File: src/rtl/led_pkg.sv
// Shared types and widths for the LED frame scheduler.
package led_pkg;
  localparam int PIX_W     = 24;
  localparam int BIT_CNT_W = 5;

  typedef enum logic [2:0] {
    IDLE,
    FETCH,
    WAIT_DATA,
    SHIFT,
    GAP
  } state_t;
endpackage

File: src/rtl/led_pix_serializer.sv
// 24-bit GRB load/shift register with its transfer counter; MSB leaves first.
module led_pix_serializer
  import led_pkg::*;
(
  input  logic                 clk,
  input  logic                 rst,
  input  logic                 load,
  input  logic [PIX_W-1:0]     din,
  input  logic                 shift,
  output logic                 msb,
  output logic [BIT_CNT_W-1:0] cnt
);
  logic [PIX_W-1:0] sr;

  always_ff @(posedge clk) begin
    if (rst) begin
      sr  <= '0;
      cnt <= '0;
    end else if (load) begin
      sr  <= din;
      cnt <= '0;
    end else if (shift) begin
      sr  <= {sr[PIX_W-2:0], 1'b0};
      cnt <= cnt + 1'b1;
    end
  end

  assign msb = sr[PIX_W-1];
endmodule

File: src/rtl/led_frame_sched.sv
// Frame scheduler: fetches NUM_LEDS pixels, serialises each one under
// encoder backpressure, then holds a latch gap before pulsing frame_done.
module led_frame_sched
  import led_pkg::*;
#(
  parameter  int NUM_LEDS   = 8,
  parameter  int GAP_CYCLES = 4000,
  localparam int AW         = (NUM_LEDS > 1) ? $clog2(NUM_LEDS) : 1
) (
  input  logic             i_clk,
  input  logic             i_rst,
  input  logic             i_start,
  output logic             o_busy,
  output logic [AW-1:0]    o_pix_addr,
  output logic             o_pix_rd,
  input  logic [PIX_W-1:0] i_pix_data,
  output logic             o_bit_valid,
  output logic             o_bit,
  input  logic             i_bit_ready,
  output logic             o_frame_done
);
  state_t               state;
  logic [15:0]          gap_cnt;
  logic [BIT_CNT_W-1:0] bit_cnt;
  logic                 msb;
  logic                 xfer;
  logic                 last_bit;

  assign xfer     = o_bit_valid & i_bit_ready;
  assign last_bit = xfer && (bit_cnt == BIT_CNT_W'(PIX_W-1));
  assign o_bit    = o_bit_valid & msb;

  // read data lands the cycle after o_pix_rd, i.e. while in WAIT_DATA
  led_pix_serializer u_ser (
    .clk   (i_clk),
    .rst   (i_rst),
    .load  (state == WAIT_DATA),
    .din   (i_pix_data),
    .shift (xfer),
    .msb   (msb),
    .cnt   (bit_cnt)
  );

  always_ff @(posedge i_clk) begin
    if (i_rst) begin
      state        <= IDLE;
      o_busy       <= 1'b0;
      o_pix_rd     <= 1'b0;
      o_bit_valid  <= 1'b0;
      o_frame_done <= 1'b0;
      o_pix_addr   <= '0;
      gap_cnt      <= '0;
    end else begin
      case (state)
        IDLE: if (i_start) begin
          o_pix_addr <= '0;
          o_busy     <= 1'b1;
          o_pix_rd   <= 1'b1;
          state      <= FETCH;
        end
        FETCH: begin
          o_pix_rd <= 1'b0;
          state    <= WAIT_DATA;
        end
        WAIT_DATA: begin
          o_bit_valid <= 1'b1;
          state       <= SHIFT;
        end
        SHIFT: if (last_bit) begin
          o_bit_valid <= 1'b0;
          if (o_pix_addr < AW'(NUM_LEDS-1)) begin
            o_pix_addr <= o_pix_addr + 1'b1;
            o_pix_rd   <= 1'b1;
            state      <= FETCH;
          end else begin
            // counts down to 0; done is raised for the cycle spent at 0
            gap_cnt      <= 16'(GAP_CYCLES-1);
            o_frame_done <= (GAP_CYCLES == 1);
            state        <= GAP;
          end
        end
        GAP: if (gap_cnt == 16'd0) begin
          o_frame_done <= 1'b0;
          o_busy       <= 1'b0;
          state        <= IDLE;
        end else begin
          gap_cnt      <= gap_cnt - 16'd1;
          o_frame_done <= (gap_cnt == 16'd1);
        end
        default: state <= IDLE;
      endcase
    end
  end
endmodule

File: config.mk
export PLATFORM = asap7
export DESIGN_NAME = led_frame_sched
export DESIGN_NICKNAME = d
export VERILOG_FILES = /design/src/rtl/led_pkg.sv /design/src/rtl/led_pix_serializer.sv /design/src/rtl/led_frame_sched.sv
export SDC_FILE = /design/constraint.sdc
export NUM_CORES = 1
export LEC_CHECK = 0
export BUFFER_PORTS_ARGS = -buffer_cell BUFx3_ASAP7_75t_R
export CAP_MARGIN = 15
export CORE_UTILIZATION = 50
export CORNER = TC
export DETAILED_ROUTE_END_ITERATION = 6
export GPL_ROUTABILITY_DRIVEN = 0
export HOLD_SLACK_MARGIN = 12.0
export PLACE_DENSITY = 0.71
export SYNTH_ARGS = -nofsm -noshare
export SYNTH_HDL_FRONTEND = slang
export SYNTH_SLANG_ARGS = --single-unit
export TNS_END_PERCENT = 20
File: constraint.sdc
# times in ps, capacitances in fF
create_clock -name i_clk -period 700 [get_ports i_clk]
set_input_delay 35 -clock i_clk [delete_from_list [all_inputs] [get_ports i_clk]]
set_output_delay 35 -clock i_clk [all_outputs]
set_load 5 [all_outputs]
==> results of run 1 <==
-- layer usage --
metal	GRT usage [%]	share of wire [%]	up-vias
M7	0	0	-
M6	0	0	0
M5	2.33	3.2	0
M4	1.65	4.8	23
M3	14.6	49	101
M2	17.3	43	1721
M1	-	-	1322
-- power by group through the flow --
| stage | sequential [uW] | combinational (uW) | clock [uW] |
|---|---|---|---|
| floorplan | 108 | 36.3 | 0 |
| global placement | 110 | 40.6 | 0 |
| detailed placement | 110 | 40.7 | 0 |
| CTS | 106 | 43.9 | 57.3 |
| global route | 106 | 46.2 | 59.4 |
| finish | 106 | 44.0 | 56.9 |
-- cell type report --
| class | instances | area (um2) |
|---|---|---|
| well taps | 68 | 1.98 |
| clock buffers | 6 | 0.802 |
| flip-flops and latches | 55 | 16.0 |
| clock inverters | 2 | 0.204 |
| inverters | 27 | 1.18 |
| repair buffers | 68 | 5.48 |
| fillers | 467 | 35.1 |
| multi-input cells | 236 | 24.9 |
-- kinds of logic after synthesis --
logic type | share of synthesized area (%)
buffers and inverters | 7.44
AOI/OAI and AO/OA | 28.2
xor gates and xnor gates | 0.724
DFF | 36.2
and+or+nand+nor | 27.4
-- per-stage QoR --
| stage | hold WS (ps) | utilization, % | setup slack (ps) |
|---|---|---|---|
| after floorplan | 45.0 | - | 419 |
| after global placement | 60.8 | 55.2 | 298 |
| final | 14.5 | 59.0 | 282 |
| after detailed placement | 61.3 | 55.2 | 293 |
| after CTS | 13.7 | 58.9 | 284 |
| after global routing | 12.3 | 59.0 | 259 |
-- what timing repair did --
action / CTS / global route
hold buffers: 30 / 2
endpoints found under the hold margin: 37 / 2
setup endpoints to repair: 0 / 0
-- cell usage after synthesis --
cell type / count / area [um2]
AND5x1: 4 / 0.467
AND2x4: 2 / 0.292
NAND2x1: 15 / 1.31
AOI21x1: 10 / 1.17
BUFx2: 21 / 1.53
BUFx3: 2 / 0.175
AND3x1: 39 / 3.41
OR5x1: 3 / 0.350
OR4x1: 2 / 0.204
OR3x1: 7 / 0.612
AOI211x1: 29 / 5.07
AND2x2: 30 / 2.62
AO21x1: 38 / 3.32
OR2x2: 2 / 0.175
OAI21x1: 5 / 0.583
AO32x1: 3 / 0.350
BUFx6f: 2 / 0.292
BUFx4f: 1 / 0.117
NOR2x1: 16 / 1.40
AO21x2: 1 / 0.102
AND4x1: 11 / 1.12
OA21x2: 4 / 0.408
NAND3x1: 1 / 0.160
AO221x1: 3 / 0.437
INVx1: 27 / 1.18
DFFHQNx1: 55 / 16.0
OA211x2: 9 / 1.05
XNOR2x2: 2 / 0.321
-- state kept, by name (all words and copies together), names as in the netlist --
register / count
u_ser.sr: 24
gap_cnt: 16
u_ser.cnt: 5
o_pix_addr: 3
state: 3
o_bit_valid: 1
o_busy: 1
o_frame_done: 1
o_pix_rd: 1
-- final timing paths --
| path | to | slack (ps) | cells past startpoint |
|---|---|---|---|
| setup / recovery | u_ser.sr[6]$_SDFFE_PP0P_ | 282 | 5 |
| hold / removal | u_ser.sr[9]$_SDFFE_PP0P_ | 14 | 4 |
| setup reg to reg | u_ser.sr[6]$_SDFFE_PP0P_ | 282 | 5 |
| hold reg to reg | gap_cnt[9]$_SDFFE_PP0P_ | 61 | 1 |
-- worst reg2reg max path, delay by kind of cell (launching register included) --
kind | cells | stage delay [ps]
simple gates | 2 | 183
compound gates | 2 | 89
buf+inv | 1 | 77
flops | 1 | 70
==> results.md, run 1 <==
* Status: complete, no violations
* Final Max Slew Viols at 0
* H-Tree Depth at 2
* Vias at 3167
* Initial core utilization at 51.6%
* Yosys cell types at 28
* Area Growth Syn to Fin at 14.4%
* Post-DP HPWL at 511 um
* Io pins at 36
* Worst Path Max Fanout at 28
* Num Clock Sinks at 55
* DRT Wirelength at 791 um
* Cell count after synthesis at 344
* Largest net degree at the start of global routing at 36
* Global-route wire length before repair at 1.33 mm
* Critical path class: reg2reg
* Final setup fails at 0
* Leakage at 0.0467 uW
* CTS tree: done
* M4 wire length at 38 um
* RR Startpoint: o_bit_valid$_SDFFE_PP0P_
* Ys Warns at 1
* Rows at 34
* Std-Cell Core Area at 85.8 um2
* Hold Path Class: in2reg
* Fin crit share at 59.7%
* Syn_area_per_cell at 0.129 um2
* PwrDens at 4080 nW/um2
* Port Buffers at 35
* Clk pwr share at 27.6%
* Max-cap violations at 0
* Die width at 11.4 um
* Cts bufs inserted at 5
* Final net count at 421
* Crit start category: register
* Sw frac at 28.3%
* Clock root buffer: BUFx2
* Vias per cell at 6.85
* Hold Startpoint: i_pix_data[9]
* Residual DRC count at 0
* Synth Cell Area at 44.3 um2
* Total Power at 207 uW
* Final setup TNS at 0 ps
* Final Hold Vio Count at 0
* Drt pass-1 iters at 3
* Worst path max stage delay at 159 ps
* Avg WL per Cell at 1.71 um
* Yosys reg bits at 55
* Most common cell after layout, fill and taps aside: DFFHQNx1
* Antenna Nets Post-Route at 0
* Worst-path cell chain: INVx1, NAND2x1, AOI211x1, AO21x1, AND2x2
* Fin cells at 462
* Antenna cells at 0
* Ratio of cells with drive above 1 in the final layout at 32.0%
* Die Area at 130 um2
* Post CTS Setup Buffer Count at 0
* Relative slew slack at 21.8%
* Slowest-stage cell, CP: NAND2x1
* CP delay by family, top: simple AND/OR/NAND/NOR gates
* Die Y at 11.4 um
* Min cycle time layout at 418 ps
* Reg power frac at 51.1%
* Drt first-iter violations at 94
* Combinational power share at 21.3%
* Net Sw Power at 58.4 uW
* Critical path required time at 764 ps
* Max IR drop VDD at 1.57 mV
* Worst-path clk slew at 58 ps
* M3 routed WL at 385 um
* Gr usage total at 7.37%
* Placed cell count at 422
* Routed length on M2 at 341 um
* Fmax achieved at 2.39 GHz
* Skew-Pair Late Insertion Delay at 63 ps
* Vias in the first global route at 3032
* Overflow after GRT at 0
* Int Power at 148 uW
* Clock Skew at 7.69 ps
* Most frequent cells in the layout: 55 x DFFHQNx1, 39 x AND3x1, 38 x AO21x1, 37 x BUFx2, 36 x BUFx3
* RSZ-0062 raised after global routing: no
* Design Area, Final at 50.6 um2
* Mapped Nets at 372
* Placed cell area at 47.3 um2
* Slew @ Worst Pin at 250 ps
* Critical Path AT at 482 ps
* Sequential cell area fraction in the yosys report at 36.2%
* Crit path capture type: register
* Post-CTS Resized at 0
* Buf/Inv on CP at 1
* Clock Tree Buf Depth at 2
* Crit path from: o_bit_valid$_SDFFE_PP0P_
(Power assumes the default switching activity.)
==> inputs of run 2 (changes only) <==
- PLACE_DENSITY: 0.71 -> 0.74
- clock period: 700 -> 350 ps (I/O delays scaled with it)
==> run 2 against run 1 <==
Die area is the same. Clock power grew 62%. Sequential power grew 99%. Sequential share of layout area shrank 1.5 points. Critical path depth is the same. Maximum frequency grew 33%. Cell count grew 7.8%. Non-clock buffer count grew 36. Power grew 93%. Critical path type unchanged. Critical endpoint is now gap_cnt[14]$_SDFFE_PP0P_. Largest power group unchanged.
==> results.md, run 2 (synthesized netlist as in run 1, its figures left out) <==
* Combinational power share at 24.0% (was 21.3%)
* Antenna cells at 0 (unchanged)
* Die width at 11.4 um (unchanged)
* Worst-path cell chain: OR3x1, OR4x1, OR4x1, AO221x1, OA211x2 (was INVx1, NAND2x1, AOI211x1, AO21x1, AND2x2)
* RR Startpoint: o_pix_addr[1]$_SDFFE_PP0P_ (was o_bit_valid$_SDFFE_PP0P_)
* Slowest-stage cell, CP: DFFHQNx1 (was NAND2x1)
* Final Hold Vio Count at 0 (unchanged)
* Post-CTS Resized at 0 (unchanged)
* Area of the multi-input gates at 24.9 um2 (unchanged)
* Io pins at 36 (unchanged)
* Die Area at 130 um2 (unchanged)
* Net Sw Power at 111 uW (was 58.4 uW)
* Int Power at 287 uW (was 148 uW)
* Die Y at 11.4 um (unchanged)
* Area Growth Syn to Fin at 20.2% (was 14.4%)
* Most common cell after layout, fill and taps aside: BUFx2 (was DFFHQNx1)
* Initial core utilization at 51.6% (unchanged)
* Skew-Pair Late Insertion Delay at 59 ps (was 63 ps)
* Post CTS Setup Buffer Count at 0 (unchanged)
* Avg WL per Cell at 1.69 um (was 1.71 um)
* Final setup TNS at 0 ps (unchanged)
* Residual DRC count at 0 (unchanged)
* Leakage at 0.0500 uW (was 0.0467 uW)
* Fillers at 461 (was 467)
* Critical Path AT at 374 ps (was 482 ps)
* DRT Wirelength at 843 um (was 791 um)
* RSZ-0062 raised after global routing: no (unchanged)
* Worst Path Max Fanout at 13 (was 28)
* Global-route wire length before repair at 1.45 mm (was 1.33 mm)
* Crit start category: register (unchanged)
* Drt pass-1 iters at 4 (was 3)
* PwrDens at 7490 nW/um2 (was 4080 nW/um2)
* Buf/Inv on CP at 0 (was 1)
* Fin crit share at 89.8% (was 59.7%)
* Hold-fix buffers, CTS at 58 (was 30)
* Hold Path Class: in2reg (unchanged)
* Relative slew slack at 68.5% (was 21.8%)
* Crit path from: o_pix_addr[1]$_SDFFE_PP0P_ (was o_bit_valid$_SDFFE_PP0P_)
* Post-DP HPWL at 532 um (was 511 um)
* Worst-path clk slew at 50 ps (was 58 ps)
* Max reg flops at 24 (unchanged)
* Std-Cell Core Area at 85.8 um2 (unchanged)
* R2r setup slk at 36 ps (was 282 ps)
* Top reg by flops: u_ser.sr (unchanged)
* Final net count at 457 (was 421)
* Worst path max stage delay at 76 ps (was 159 ps)
* Port Buffers at 35 (unchanged)
* Min cycle time layout at 314 ps (was 418 ps)
* CP delay by family, top: simple AND/OR/NAND/NOR gates (unchanged)
* RR Endpoint: gap_cnt[14]$_SDFFE_PP0P_ (was u_ser.sr[6]$_SDFFE_PP0P_)
* Vias per cell at 6.87 (was 6.85)
* Reg power frac at 52.9% (was 51.1%)
* Cts bufs inserted at 5 (unchanged)
* Largest net degree at the start of global routing at 36 (unchanged)
* R2R cell count at 5 (unchanged)
* Fmax achieved at 3.18 GHz (was 2.39 GHz)
* WHS Endpoint: u_ser.sr[13]$_SDFFE_PP0P_ (was u_ser.sr[9]$_SDFFE_PP0P_)
* Drt first-iter violations at 72 (was 94)
* Register area at 16.0 um2 (unchanged)
* Gr usage total at 8.05% (was 7.37%)
* Worst Hold Path Cells at 5 (was 4)
* Status: complete, no violations (unchanged)
* Sw frac at 28.0% (was 28.3%)
* Num Clock Sinks at 55 (unchanged)
* Final Max Slew Viols at 0 (unchanged)
* Antenna Nets Post-Route at 0 (unchanged)
* Critical path required time at 410 ps (was 764 ps)
* Clock Tree Buf Depth at 2 (unchanged)
* Clock root buffer: BUFx2 (unchanged)
* Vias in the first global route at 3259 (was 3032)
* CTS tree: done (unchanged)
* Overflow after GRT at 0 (unchanged)
* Largest registers: u_ser.sr: 24 flops, gap_cnt: 16 flops, u_ser.cnt: 5 flops (unchanged)
* Final setup fails at 0 (unchanged)
* Clk pwr share at 23.1% (was 27.6%)
* Max-cap violations at 0 (unchanged)
* Slew @ Worst Pin at 101 ps (was 250 ps)
* Crit path capture type: register (unchanged)
* Most frequent cells in the layout: 63 x BUFx2, 55 x DFFHQNx1, 45 x BUFx3, 39 x AND3x1, 38 x AO21x1 (was 55 x DFFHQNx1, 39 x AND3x1, 38 x AO21x1, 37 x BUFx2, 36 x BUFx3)
* Hold Startpoint: i_pix_data[13] (was i_pix_data[9])
* Vias at 3423 (was 3167)
* H-Tree Depth at 2 (unchanged)
* Max IR drop VDD at 2.48 mV (was 1.57 mV)
* Critical path class: reg2reg (unchanged)
* Ratio of cells with drive above 1 in the final layout at 37.7% (was 32.0%)
* Final core utilization at 62.1% (was 59.0%)
* Clock Skew at 6.89 ps (was 7.69 ps)
* CP dominant cell by count: OR4x1
* Rows at 34 (unchanged)
run 2: cell count changes in the layout (fill, tap and decap cells not counted):
cell    before  now
BUFx10       0    1
INVx3        0    1
BUFx24       1    0
BUFx2       37   63
BUFx3       36   45
BUFx4f       0    1
INVx5        2    0
BUFx6f       0    1
run 2: worst register-to-register path, stage by stage, from the launching register on:
cell and delay, ps:
DFFHQNx1 76, OR3x1 39, OR4x1 46, OR4x1 76, AO221x1 43, OA211x2 35
run 2: stage by stage:
step / hold slack (ps) / worst slack, ps / instances / power [uW] / cell area (um2)
finish: 19.2 / 35.6 / 498 / 398 / 53.2
floorplan: 27.5 / 69.1 / 344 / 289 / 44.3
CTS: 18.4 / 34.9 / 498 / 398 / 53.2
global route: 15.8 / 26.6 / 498 / 409 / 53.2
global placement: 44.8 / 42.0 / 432 / 303 / 48.2
detailed placement: 45.1 / 37.9 / 432 / 303 / 48.2
run 2: worst max path at each step:
| stage | endpoint | slack [ps] | cells past startpoint |
|---|---|---|---|
| 5_1_grt | gap_cnt[8]$_SDFFE_PP0P_ | 27 | 5 |
| 3_3_place_gp | gap_cnt[2]$_SDFFE_PP0P_ | 42 | 5 |
| 3_5_place_dp | gap_cnt[2]$_SDFFE_PP0P_ | 38 | 5 |
| 6_report | gap_cnt[14]$_SDFFE_PP0P_ | 36 | 5 |
| 4_1_cts | gap_cnt[14]$_SDFFE_PP0P_ | 35 | 5 |
| 2_1_floorplan | gap_cnt[2]$_SDFFE_PP0P_ | 69 | 6 |
run 2: final cells by class:
type,instances,share of cell area [%]
clock inverter,1,0.137
tap,68,3.73
multi-input combinational,236,46.9
sequential,55,30.1
inverter,27,2.22
clock buffer,7,1.29
timing repair buffer,104,15.6
run 2: power groups by stage:
stage / clock [uW] / sequential [uW] / combinational [uW]
finish: 92.0 / 211 / 95.6
global route: 97.0 / 212 / 100
CTS: 92.3 / 211 / 95.2
detailed placement: 0 / 220 / 83.3
global placement: 0 / 219 / 83.1
floorplan: 0 / 217 / 72.5
run 2: metal layers:
metal	vias up	GRT usage, %	routed length [um]
M1	1394	-	-
M2	1857	18.8	340
M3	151	16.6	426
M4	21	1.59	55
M5	0	2.02	21
M6	0	0	0
M7	-	0	0
==> inputs of run 3 (changes only) <==
- CORE_UTILIZATION: 50 -> 53
- PLACE_DENSITY: 0.74 -> 0.77
==> run 3 against run 2 <==
Core utilization rose by 3.8 points. Non-clock buffer count shrank 2. Clock skew grew 0.32 ps. Sequential share of layout area is essentially flat. Setup slack worse by 9.6 ps.
==> results.md, run 3 (synthesized netlist as in run 1, its figures left out) <==
* Antenna cells at 0 (unchanged)
* R2r setup slk at 26 ps (was 36 ps)
* Max IR drop VDD at 3.38 mV (was 2.48 mV)
* Num Clock Sinks at 55 (unchanged)
* Hold Path Class: in2reg (unchanged)
* Leakage at 0.0501 uW (was 0.0500 uW)
* Drt first-iter violations at 41 (was 72)
* Clock Skew at 7.21 ps (was 6.89 ps)
* CTS tree: done (unchanged)
* Hold Startpoint: i_pix_data[11] (was i_pix_data[13])
* Clock root buffer: BUFx2 (unchanged)
* Vias at 3457 (was 3423)
* RSZ-0062 raised after global routing: no (unchanged)
* Critical path class: reg2reg (unchanged)
* Final Hold Vio Count at 0 (unchanged)
* Critical path depth at 5 (unchanged)
* Critical path required time at 398 ps (was 410 ps)
* Critical Path AT at 372 ps (was 374 ps)
* Avg WL per Cell at 1.79 um (was 1.69 um)
* Largest registers: u_ser.sr: 24 flops, gap_cnt: 16 flops, u_ser.cnt: 5 flops (unchanged)
* CP delay by family, top: simple AND/OR/NAND/NOR gates (unchanged)
* RR Startpoint: o_pix_addr[1]$_SDFFE_PP0P_ (unchanged)
* Gr usage total at 8.85% (was 8.05%)
* Std-Cell Core Area at 80.8 um2 (was 85.8 um2)
* Die Y at 11.1 um (was 11.4 um)
* Residual DRC count at 0 (unchanged)
* Rows at 33 (was 34)
* Max-cap violations at 0 (unchanged)
* Overflow after GRT at 0 (unchanged)
* Slew @ Worst Pin at 159 ps (was 101 ps)
* Final Max Slew Viols at 0 (unchanged)
* Fmax achieved at 3.09 GHz (was 3.18 GHz)
* Min cycle time layout at 324 ps (was 314 ps)
* Clock Tree Buf Depth at 2 (unchanged)
* Post-CTS Resized at 0 (unchanged)
* CP dominant cell by count: OR4x1 (unchanged)
* Most common cell after layout, fill and taps aside: BUFx2 (unchanged)
* Drt pass-1 iters at 4 (unchanged)
* Fin crit share at 92.6% (was 89.8%)
* Die Area at 124 um2 (was 130 um2)
* Worst Hold Path Cells at 5 (unchanged)
* Cts bufs inserted at 5 (unchanged)
* Buf/Inv on CP at 0 (unchanged)
* Crit start category: register (unchanged)
* Max reg flops at 24 (unchanged)
* Post-DP HPWL at 557 um (was 532 um)
* Status: complete, no violations (unchanged)
* Global-route wire length before repair at 1.47 mm (was 1.45 mm)
* Die width at 11.1 um (was 11.4 um)
* Top reg by flops: u_ser.sr (unchanged)
* Vias in the first global route at 3352 (was 3259)
* Final setup fails at 0 (unchanged)
* Worst-path clk slew at 54 ps (was 50 ps)
* Most frequent cells in the layout: 63 x BUFx2, 55 x DFFHQNx1, 43 x BUFx3, 39 x AND3x1, 38 x AO21x1 (was 63 x BUFx2, 55 x DFFHQNx1, 45 x BUFx3, 39 x AND3x1, 38 x AO21x1)
* Antenna Nets Post-Route at 0 (unchanged)
* Port Buffers at 35 (unchanged)
* Final net count at 455 (was 457)
* Vias per cell at 7.00 (was 6.87)
* Ratio of cells with drive above 1 in the final layout at 37.4% (was 37.7%)
* Initial core utilization at 54.8% (was 51.6%)
* Largest net degree at the start of global routing at 50 (was 36)
* Worst path max stage delay at 79 ps (was 76 ps)
* Area Growth Syn to Fin at 20.3% (was 20.2%)
* DRT Wirelength at 882 um (was 843 um)
* Relative slew slack at 50.4% (was 68.5%)
* Slowest-stage cell, CP: DFFHQNx1 (unchanged)
* Crit path from: o_pix_addr[1]$_SDFFE_PP0P_ (unchanged)
* WHS at 14.8 ps (was 19.2 ps)
* R2R cell count at 5 (unchanged)
* Skew-Pair Late Insertion Delay at 61 ps (was 59 ps)
* Crit path capture type: register (unchanged)
* PwrDens at 7870 nW/um2 (was 7490 nW/um2)
* Worst Path Max Fanout at 13 (unchanged)
* Worst-path cell chain: OR3x1, OR4x1, OR4x1, NAND2x1, OA211x2 (was OR3x1, OR4x1, OR4x1, AO221x1, OA211x2)
* Io pins at 36 (unchanged)
* Final setup TNS at 0 ps (unchanged)
* H-Tree Depth at 2 (unchanged)
run 3: where the power goes:
group          leakage, uW  switching (uW)  internal, uW
sequential          0.0122            8.94           202
clock              0.00132            61.5          50.1
combinational       0.0366            44.7          51.6
total               0.0501             115           304
run 3: repair_timing:
action / in CTS / in global routing
endpoints found under the hold margin: 41 / 1
setup buffers: 0 / 0
hold buffers: 57 / 1
run 3: final timing paths:
kind,to
max,gap_cnt[2]$_SDFFE_PP0P_
min reg2reg,gap_cnt[9]$_SDFFE_PP0P_
min,u_ser.sr[11]$_SDFFE_PP0P_
max reg2reg,gap_cnt[2]$_SDFFE_PP0P_
run 3: area by class of cell:
| class | count | area [um2] |
|---|---|---|
| repair buffers | 102 | 8.14 |
| flip-flops and latches | 55 | 16.0 |
| clock inverters | 1 | 0.102 |
| clock buffers | 7 | 0.919 |
| fillers | 401 | 27.6 |
| inverters | 27 | 1.18 |
| multi-input cells | 236 | 24.9 |
| well taps | 66 | 1.92 |
run 3: metrics by stage:
stage	worst slack (ps)	cells	area, um2	power (uW)	utilization [%]
2_1_floorplan	69.1	344	44.3	289	-
3_3_place_gp	42.7	428	48.0	303	59.4
6_report	26.0	494	53.2	419	65.9
5_1_grt	19.7	494	53.2	430	65.9
3_5_place_dp	34.8	428	48.0	304	59.4
4_1_cts	28.9	493	53.2	419	65.8
run 3: layer usage:
| metal | track usage, % | wire length [um] | share of wire [%] |
|---|---|---|---|
| M2 | 19.4 | 314 | 36 |
| M3 | 18.9 | 455 | 52 |
| M4 | 1.93 | 81 | 9.2 |
| M5 | 2.41 | 30 | 3.4 |
| M6 | 0 | 0 | 0 |
| M7 | 0 | 0 | 0 |
run 3: worst reg2reg max path: cells and delay by family, from the launching register on:
| kind | cells | stage delay [ps] |
|---|---|---|
| compound gates | 1 | 33 |
| simple gates | 4 | 201 |
| flops | 1 | 79 |
